<file path="config.mk">
export PLATFORM = asap7
export DESIGN_NAME = ifid_branch_unit
export DESIGN_NICKNAME = d
export VERILOG_FILES = /design/src/rtl/ifid_branch_unit.sv
export SDC_FILE = /design/constraint.sdc
export NUM_CORES = 1
export LEC_CHECK = 0
export ABC_AREA = 1
export ABC_CLOCK_PERIOD_IN_PS = 449
export BUFFER_PORTS_ARGS = -buffer_cell BUFx2_ASAP7_75t_R
export CORE_MARGIN = 1.5
export CORE_UTILIZATION = 55
export CORNER = BC
export CTS_CLUSTER_DIAMETER = 50
export CTS_CLUSTER_SIZE = 28
export DETAILED_ROUTE_END_ITERATION = 10
export PLACE_DENSITY = 0.88
export SKIP_CTS_REPAIR_TIMING = 1
export SLEW_MARGIN = 25
export SYNTH_ARGS = -nofsm -noshare
export SYNTH_HDL_FRONTEND = slang
export SYNTH_SLANG_ARGS = --single-unit
</file>
<file path="constraint.sdc">
# times in ps, capacitances in fF
create_clock -name clk -period 449 [get_ports clk]
set_clock_uncertainty 15 [all_clocks]
set_input_delay 89.8 -clock clk [delete_from_list [all_inputs] [get_ports clk]]
set_output_delay 89.8 -clock clk [all_outputs]
set_load 2 [all_outputs]
</file>
<file path="src/rtl/ifid_branch_unit.sv">
// IF/ID pipeline register with ID-stage branch resolution and hazard detection.
//
// The IF/ID register captures the fetched PC+4 and instruction. The held
// instruction is decoded in ID: beq/bne are resolved here by comparing the
// (forwarded) operand values, and j/jal/jr produce a jump target. Load-use and
// branch-operand hazards against the EX stage stall fetch and hold IF/ID. There
// is no delay slot, so a taken redirect replaces the wrong-path fetch with a
// bubble.
//
// Ports:
//   clk        clock, rising-edge state updates
//   clrn       asynchronous active-low reset
//   pc4, inst  PC+4 and instruction from the fetch stage
//   rs_data    value of d_rs (register file or forwarded)
//   rt_data    value of d_rt (register file or forwarded)
//   e_wreg     EX-stage instruction writes a register
//   e_m2reg    that write comes from a load
//   e_rn       EX-stage destination register
//   stall      fetch holds its PC this cycle
//   pcsource   next-PC select: 00 pc4, 01 bpc, 10 jpc
//   bpc, jpc   branch and jump targets
//   d_pc4      IF/ID PC+4
//   d_inst     IF/ID instruction
//   d_valid    d_inst is a real instruction (not a bubble)
//   d_rs, d_rt source register fields of d_inst
//   stall_cnt  saturating count of stalled edges
//   flush_cnt  saturating count of redirecting edges
module ifid_branch_unit (
    input  logic        clk,
    input  logic        clrn,
    input  logic [31:0] pc4,
    input  logic [31:0] inst,
    input  logic [31:0] rs_data,
    input  logic [31:0] rt_data,
    input  logic        e_wreg,
    input  logic        e_m2reg,
    input  logic [4:0]  e_rn,
    output logic        stall,
    output logic [1:0]  pcsource,
    output logic [31:0] bpc,
    output logic [31:0] jpc,
    output logic [31:0] d_pc4,
    output logic [31:0] d_inst,
    output logic        d_valid,
    output logic [4:0]  d_rs,
    output logic [4:0]  d_rt,
    output logic [15:0] stall_cnt,
    output logic [15:0] flush_cnt
);

    localparam logic [5:0] OpRtype = 6'b000000;
    localparam logic [5:0] OpJ     = 6'b000010;
    localparam logic [5:0] OpJal   = 6'b000011;
    localparam logic [5:0] OpBeq   = 6'b000100;
    localparam logic [5:0] OpBne   = 6'b000101;
    localparam logic [5:0] FnJr    = 6'b001000;

    localparam logic [1:0] PcSelPc4 = 2'b00;
    localparam logic [1:0] PcSelBpc = 2'b01;
    localparam logic [1:0] PcSelJpc = 2'b10;

    // IF/ID and counter state
    logic [31:0] pc4_q, pc4_d;
    logic [31:0] inst_q, inst_d;
    logic        valid_q, valid_d;
    logic [15:0] stall_cnt_q, stall_cnt_d;
    logic [15:0] flush_cnt_q, flush_cnt_d;

    // Decode
    logic [5:0] op;
    logic [5:0] funct;
    logic       is_beq, is_bne, is_j, is_jal, is_jr;
    logic       rn_nonzero, rn_hits_rs, rn_hits_rt;
    logic       load_use_hz, branch_hz;
    logic       redirect;

    assign op    = inst_q[31:26];
    assign funct = inst_q[5:0];
    assign d_rs  = inst_q[25:21];
    assign d_rt  = inst_q[20:16];

    // Bubbles are never decoded as control flow.
    assign is_beq = valid_q && (op == OpBeq);
    assign is_bne = valid_q && (op == OpBne);
    assign is_j   = valid_q && (op == OpJ);
    assign is_jal = valid_q && (op == OpJal);
    assign is_jr  = valid_q && (op == OpRtype) && (funct == FnJr);

    assign rn_nonzero = (e_rn != 5'd0);
    assign rn_hits_rs = (e_rn == d_rs);
    assign rn_hits_rt = (e_rn == d_rt);

    assign load_use_hz = valid_q && e_wreg && e_m2reg && rn_nonzero && (rn_hits_rs || rn_hits_rt);

    // Branches compare in ID, so any EX-stage producer of an operand must drain first.
    assign branch_hz = e_wreg && rn_nonzero &&
                       (((is_beq || is_bne) && (rn_hits_rs || rn_hits_rt)) ||
                        (is_jr && rn_hits_rs));

    assign stall = load_use_hz || branch_hz;

    assign bpc = pc4_q + {{14{inst_q[15]}}, inst_q[15:0], 2'b00};

    always_comb begin
        jpc = 32'd0;
        if (is_j || is_jal) begin
            jpc = {pc4_q[31:28], inst_q[25:0], 2'b00};
        end else if (is_jr) begin
            jpc = rs_data;
        end
    end

    always_comb begin
        pcsource = PcSelPc4;
        if (!stall) begin
            if ((is_beq && (rs_data == rt_data)) || (is_bne && (rs_data != rt_data))) begin
                pcsource = PcSelBpc;
            end else if (is_j || is_jal || is_jr) begin
                pcsource = PcSelJpc;
            end
        end
    end

    assign redirect = (pcsource != PcSelPc4);

    always_comb begin
        pc4_d       = pc4_q;
        inst_d      = inst_q;
        valid_d     = valid_q;
        stall_cnt_d = stall_cnt_q;
        flush_cnt_d = flush_cnt_q;

        if (stall) begin
            if (stall_cnt_q != 16'hFFFF) begin
                stall_cnt_d = stall_cnt_q + 16'd1;
            end
        end else if (redirect) begin
            // Squash the wrong-path fetch; no delay slot.
            pc4_d   = pc4;
            inst_d  = 32'd0;
            valid_d = 1'b0;
            if (flush_cnt_q != 16'hFFFF) begin
                flush_cnt_d = flush_cnt_q + 16'd1;
            end
        end else begin
            pc4_d   = pc4;
            inst_d  = inst;
            valid_d = 1'b1;
        end
    end

    always_ff @(posedge clk or negedge clrn) begin
        if (!clrn) begin
            pc4_q       <= 32'd0;
            inst_q      <= 32'd0;
            valid_q     <= 1'b0;
            stall_cnt_q <= 16'd0;
            flush_cnt_q <= 16'd0;
        end else begin
            pc4_q       <= pc4_d;
            inst_q      <= inst_d;
            valid_q     <= valid_d;
            stall_cnt_q <= stall_cnt_d;
            flush_cnt_q <= flush_cnt_d;
        end
    end

    assign d_pc4     = pc4_q;
    assign d_inst    = inst_q;
    assign d_valid   = valid_q;
    assign stall_cnt = stall_cnt_q;
    assign flush_cnt = flush_cnt_q;

endmodule

</file>
==> results_dict.tcl, run 1 <==
set metrics [dict create \
    first_global_vias 9786 \
    clkTransAtPathRegs_ps 25 \
    cpPeakStageDelay_ps 48 \
    path_max_fanout 17 \
    port_buffers 310 \
    wl_m2_microns 1110 \
    dieArea_sq_um 333 \
    m4_length_microns 490 \
    core_area_sq_um 230 \
    synth-seq-cells 97 \
    io_pins 311 \
    ir_drop_mv 2.61 \
    cts-root-buf "BUFx4" \
    crit_arrival_ps 321 \
    ys_seq_area_share_pct 28.7 \
    final_cell_mix "BUFx2 (310), INVx1 (170), NAND2x1 (153)" \
    yosysWarnings 1 \
    cts_buffers 9 \
    synthCells 1044 \
    diodes 0 \
    grt_max_degree 49 \
    p_per_area_nw_per_um2 7690 \
    slew_headroom_pct 33.9 \
    worst_pin_slew_ps 212 \
    place_congestion 0.625 \
    htreeDepth 3 \
    finalSetupTns_ps 0 \
    period_minus_slack_ps 426 \
    drc 0 \
    leakagePower_nw 91.7 \
    path_cells "BUFx3, INVx1, MAJx2, AO21x1, INVx1, OAI21x1, NAND2x1, AND2x2, NAND2x1, XOR2x2, BUFx2" \
    hp-class "register to register" \
    rows 56 \
    route.m3.wl_microns 1600 \
    die_h_microns 18.3 \
    cp_slowest_cell "INVx1" \
    dp_slack_ps 76.9 \
    cap_violations 0 \
    clk_path_buf_depth 2 \
    final_layout_size_suffix_gt1_share_pct 40.1 \
    area_growth_pct 23.2 \
    ant_nets 0 \
    drtIter0Drc 220 \
    vias 10400 \
    drt_wl_total_microns 3440 \
    rsz0062_at_grt "no" \
    status "complete, no violations" \
    start_kind "register" \
    grt_pass1_wl_microns 5250 \
    r2r_cells 11 \
    cp_num_cells 11 \
    design_area_sq_um 158 \
    timing.final.crit_share_pct 94.8 \
    cts_tree "built" \
    initial_core_util_pct 55.6 \
    netlist_area_sq_um 128 \
    final_common_cell "BUFx2" \
    fin_nets 1565 \
    avgSynthCellArea_sq_um 0.123 \
    die_w_microns 18.3 \
    dp_hpwl_microns 2870 \
    max_freq_ghz 2.35 \
    postPlaceCellArea_sq_um 155 \
    final_hold_viol_count 0 \
    viasPerCell 6.74 \
    synth_cell_type_count 35 \
    grt_overflow 0 \
    critPathCaptureType "output pin" \
    fillers 1249 \
    critical_path_class "register to output pin" \
    grt_usage_pct 12.2 \
    wl_per_cell_microns 2.22 \
    slew_viol_final 0 \
    cp_top_family "buffers and inverters" \
    setup_ws_ps 23.3 \
    dr.pass1.iters 4 \
    hold_path_depth 1 \
    clock_sinks 97 \
    setup_violations 0 \
    clk_latency_ps 53 \
    final_core_util_pct 68.5 \
    required_ps 344 \
    crit_buf_inv 4 \
]
## metrics by stage
| step | instances | hold slack (ps) | power (W) |
|---|---|---|---|
| 2_1_floorplan | 1140 | 22.0 | 0.000840 |
| 3_3_place_gp | 1528 | 22.7 | 0.00101 |
| 3_5_place_dp | 1528 | 23.1 | 0.00102 |
| 4_1_cts | 1544 | 23.6 | 0.00122 |
| 5_1_grt | 1544 | 25.0 | 0.00125 |
| 6_report | 1544 | 23.3 | 0.00121 |
## sequential cells by signal, summed over array words and instances, names as in the netlist
name       cells
d_pc4         32
stall_cnt     16
d_inst        32
d_valid        1
flush_cnt     16
## report_power, final
part	switching, W	internal [W]	total, W	leakage, nW
Sequential	0.0000495	0.000317	0.000367	11.3
Clock	0.000134	0.0000722	0.000206	1.41
Combinational	0.000332	0.000308	0.000640	79.0
## worst register-to-register path, delay by kind of cell, from the launching register on
kind	cells	stage delay [ps]
and+or+nand+nor	6	143
AOI/OAI and AO/OA	3	118
buffers and inverters	2	39
DFF	1	48
## logic make-up after synthesis
logic type / synth area share [%]
simple gates: 26.9
xor+xnor: 17.4
other cells: 0.0341
compound gates: 17.2
fa+ha+maj: 0.876
buf+inv: 8.88
flops: 28.7
## final cells by class
cell class / count / area [sq um] / share of cell area, %
sequential: 97 / 36.8 / 23.3
clock buffer: 10 / 1.09 / 0.693
clock inverter: 6 / 1.34 / 0.850
multi-input combinational: 728 / 79.9 / 50.6
tap: 112 / 3.27 / 2.07
inverter: 176 / 7.83 / 4.96
tie: 97 / 4.24 / 2.69
timing repair buffer: 318 / 23.4 / 14.8
## final timing paths
kind                                from       endpoint  slack, ps
max                           d_inst[15]        bpc[28]         23
min                        stall_cnt[11]  stall_cnt[11]         23
max reg2reg                      d_valid  flush_cnt[11]         73
min reg2reg                stall_cnt[11]  stall_cnt[11]         23
max in group asynchronous           clrn      d_pc4[19]        269
min in group asynchronous           clrn      d_pc4[12]         48
## synth_stat cells (all sizes together)
cell | instances | area, sq um
OR4 | 1 | 0.102
OAI22 | 1 | 0.146
AND2 | 59 | 5.16
AO32 | 30 | 3.50
OAI21 | 53 | 6.18
DFFASRHQN | 97 | 36.8
AOI221 | 2 | 0.408
AOI21 | 30 | 3.50
MAJ | 7 | 0.919
AO21 | 70 | 6.12
NAND3 | 9 | 1.57
NOR2 | 132 | 12.0
TIEHI | 1 | 0.0437
NOR3 | 3 | 0.481
INV | 176 | 7.83
OA21 | 18 | 1.84
AOI22 | 2 | 0.292
AND4 | 4 | 0.408
XNOR2 | 63 | 10.1
AND3 | 8 | 0.714
XOR2 | 76 | 12.2
BUF | 42 | 3.54
OR3 | 3 | 0.262
NAND2 | 156 | 13.8
FA | 1 | 0.204
## metal layers
layer | GRT usage, % | up-vias | part of all wire, %
M1 | - | 3894 | -
M2 | 26.0 | 5432 | 32
M3 | 23.6 | 863 | 47
M4 | 5.21 | 223 | 14
M5 | 4.88 | 0 | 6.7
M6 | 0 | 0 | 0
M7 | 0 | - | 0
No activity file was read; power rests on OpenSTA's default activity.
==> run 2: changes to the inputs <==
--- a/config.mk
+++ b/config.mk
@@ -8,13 +8,12 @@
 export ABC_AREA = 1
 export ABC_CLOCK_PERIOD_IN_PS = 449
 export BUFFER_PORTS_ARGS = -buffer_cell BUFx2_ASAP7_75t_R
-export CORE_MARGIN = 1.5
-export CORE_UTILIZATION = 55
+export CORE_UTILIZATION = 50
 export CORNER = BC
 export CTS_CLUSTER_DIAMETER = 50
 export CTS_CLUSTER_SIZE = 28
 export DETAILED_ROUTE_END_ITERATION = 10
-export PLACE_DENSITY = 0.88
+export PLACE_DENSITY = 0.79
 export SKIP_CTS_REPAIR_TIMING = 1
 export SLEW_MARGIN = 25
 export SYNTH_ARGS = -nofsm -noshare
==> run 2 against run 1 <==
  * Sequential power about the same
  * Combinational power about the same
  * Cell area increased by 0.23%
  * Power decreased by 0.43%
  * Final cell count increased by 0.26%
  * Count of clock-buffer cells in the layout decreased by 1
  * Die area decreased by 2.8%
  * Fmax increased by 2.5%
  * Worst setup slack improved by 10 ps
  * Global-route usage decreased by 0.23 points
  * Core utilization decreased by 5.1 points
  * Wire length decreased by 5.3%
  * Largest cell class unchanged
  * Largest power group unchanged
==> results_dict.tcl, run 2 (synthesis results as in run 1) <==
set metrics [dict create \
    path_max_fanout 12 \
    slew_headroom_pct 44.0 \
    cap_violations 0 \
    period_minus_slack_ps 415 \
    io_pins 311 \
    ir_drop_mv 3.14 \
    clk_path_buf_depth 2 \
    rsz0062_at_grt "no" \
    cts_tree "built" \
    final_common_cell "BUFx2" \
    worst_pin_slew_ps 179 \
    required_ps 344 \
    cpPeakStageDelay_ps 58 \
    multiInputGateArea_sq_um 79.9 \
    clkTransAtPathRegs_ps 27 \
    dpl.cell_count 1532 \
    htreeDepth 3 \
    critPathCaptureType "output pin" \
    regArea_sq_um 36.8 \
    hold-worst-slack_ps 23.4 \
    wl_per_cell_microns 2.10 \
    setup_violations 0 \
    finalSetupTns_ps 0 \
    final_cell_mix "BUFx2 (310), INVx1 (170), NAND2x1 (153)" \
    die_w_microns 18.0 \
    core_area_sq_um 249 \
    port_buffers 310 \
    path_cells "BUFx3, XOR2x2, INVx1, NOR2x1, AND2x2, AND2x2, NAND2x1, AO21x1, NAND2x1, XOR2x2, BUFx2" \
    cts-root-buf "BUFx4" \
    reg2reg_to "d_inst[12]" \
    p_int_w 0.000691 \
    setup_ws_ps 33.7 \
    clock_sinks 97 \
    status "complete, no violations" \
    fillers 1424 \
    dp_hpwl_microns 2710 \
    crit_arrival_ps 311 \
    grt_overflow 0 \
    p_per_area_nw_per_um2 7640 \
    combPwrFrac_pct 52.7 \
    start_kind "register" \
    fin_nets 1565 \
    crit_end "bpc[30]" \
    viasPerCell 6.57 \
    drc 0 \
    swShare_pct 42.8 \
    max_freq_ghz 2.41 \
    diodes 0 \
    drt_wl_total_microns 3250 \
    grt_max_degree 58 \
    die_h_microns 18.0 \
    p_clk_share_pct 16.9 \
    cts_buffers 9 \
    cp_slowest_cell "DFFASRHQNx1" \
    first_global_vias 9496 \
    grt_usage_pct 11.9 \
    r2r_cells 9 \
    dr.pass1.iters 4 \
    regToRegStartpoint "d_inst[3]" \
    final_layout_size_suffix_gt1_share_pct 40.1 \
    drtIter0Drc 188 \
    p_seq_share_pct 30.4 \
    hp-class "register to register" \
    p_switching_w 0.000517 \
    slew_viol_final 0 \
    vias 10200 \
    dp_slack_ps 83.4 \
    critical_path_class "register to output pin" \
    r2r_slack_ps 86 \
    layoutNonFillerInstCount 1548 \
    timing.final.crit_share_pct 92.5 \
    initial_core_util_pct 51.3 \
    clk_latency_ps 52 \
    final_hold_viol_count 0 \
    ant_nets 0 \
    grt_pass1_wl_microns 4900 \
    leakagePower_nw 91.9 \
    place_congestion 0.590 \
    rows 58 \
    dieArea_sq_um 324 \
    area_growth_pct 23.5 \
    startpoint "d_inst[15]" \
]
## run 2: cell count changes in the layout (fill, tap and decap cells not counted)
cell and delta:
INVx4 -1, CKINVDCx8 +1, BUFx6f +2, INVx3 +1
BUFx8 -1, BUFx3 -2
## run 2: cell type report
type | count | share of cell area, %
sequential | 97 | 23.2
clock buffer | 9 | 0.581
clock inverter | 7 | 1.04
timing repair buffer | 318 | 14.8
inverter | 176 | 4.95
tap | 116 | 2.14
multi-input combinational | 728 | 50.5
tie | 97 | 2.68
## run 2: power by group through the flow
stage	sequential [W]	combinational (W)	clock (W)
global placement	0.000374	0.000635	0
finish	0.000367	0.000637	0.000205
floorplan	0.000368	0.000472	0
global route	0.000370	0.000665	0.000214
detailed placement	0.000375	0.000638	0
CTS	0.000367	0.000640	0.000205
## run 2: metal layers
layer | vias up | share of wire, % | global-route usage, % | wire [microns]
M5 | 0 | 6.0 | 4.30 | 196
M4 | 191 | 13 | 4.34 | 437
M7 | - | 0 | 0 | 0
M1 | 3893 | - | - | -
M3 | 778 | 46 | 23.0 | 1480
M6 | 0 | 0 | 0 | 0
M2 | 5302 | 35 | 27.0 | 1130
## run 2: critical path, delay by kind of cell (launching register included)
family          cells  cell delay [ps]
buf+inv             3               55
flops               1               58
xor+xnor            2               55
compound gates      1               17
simple gates        5               69
## run 2: worst min-delay path by stage
| stage | depth (start not counted) | slack, ps | startpoint | end |
|---|---|---|---|---|
| finish | 1 | 23 | stall_cnt[11] | stall_cnt[11] |
| global route | 1 | 24 | stall_cnt[11] | stall_cnt[11] |
| CTS | 1 | 24 | stall_cnt[11] | stall_cnt[11] |
| detailed placement | 1 | 23 | stall_cnt[11] | stall_cnt[11] |
| global placement | 1 | 23 | stall_cnt[11] | stall_cnt[11] |
| floorplan | 1 | 22 | stall_cnt[12] | stall_cnt[12] |
## run 2: per-stage QoR
stage / util [%] / power [W] / cell area, sq um
floorplan: - / 0.000840 / 132
global placement: 62.4 / 0.00101 / 156
detailed placement: 62.4 / 0.00101 / 156
CTS: 63.4 / 0.00121 / 158
global route: 63.4 / 0.00125 / 158
finish: 63.4 / 0.00121 / 158
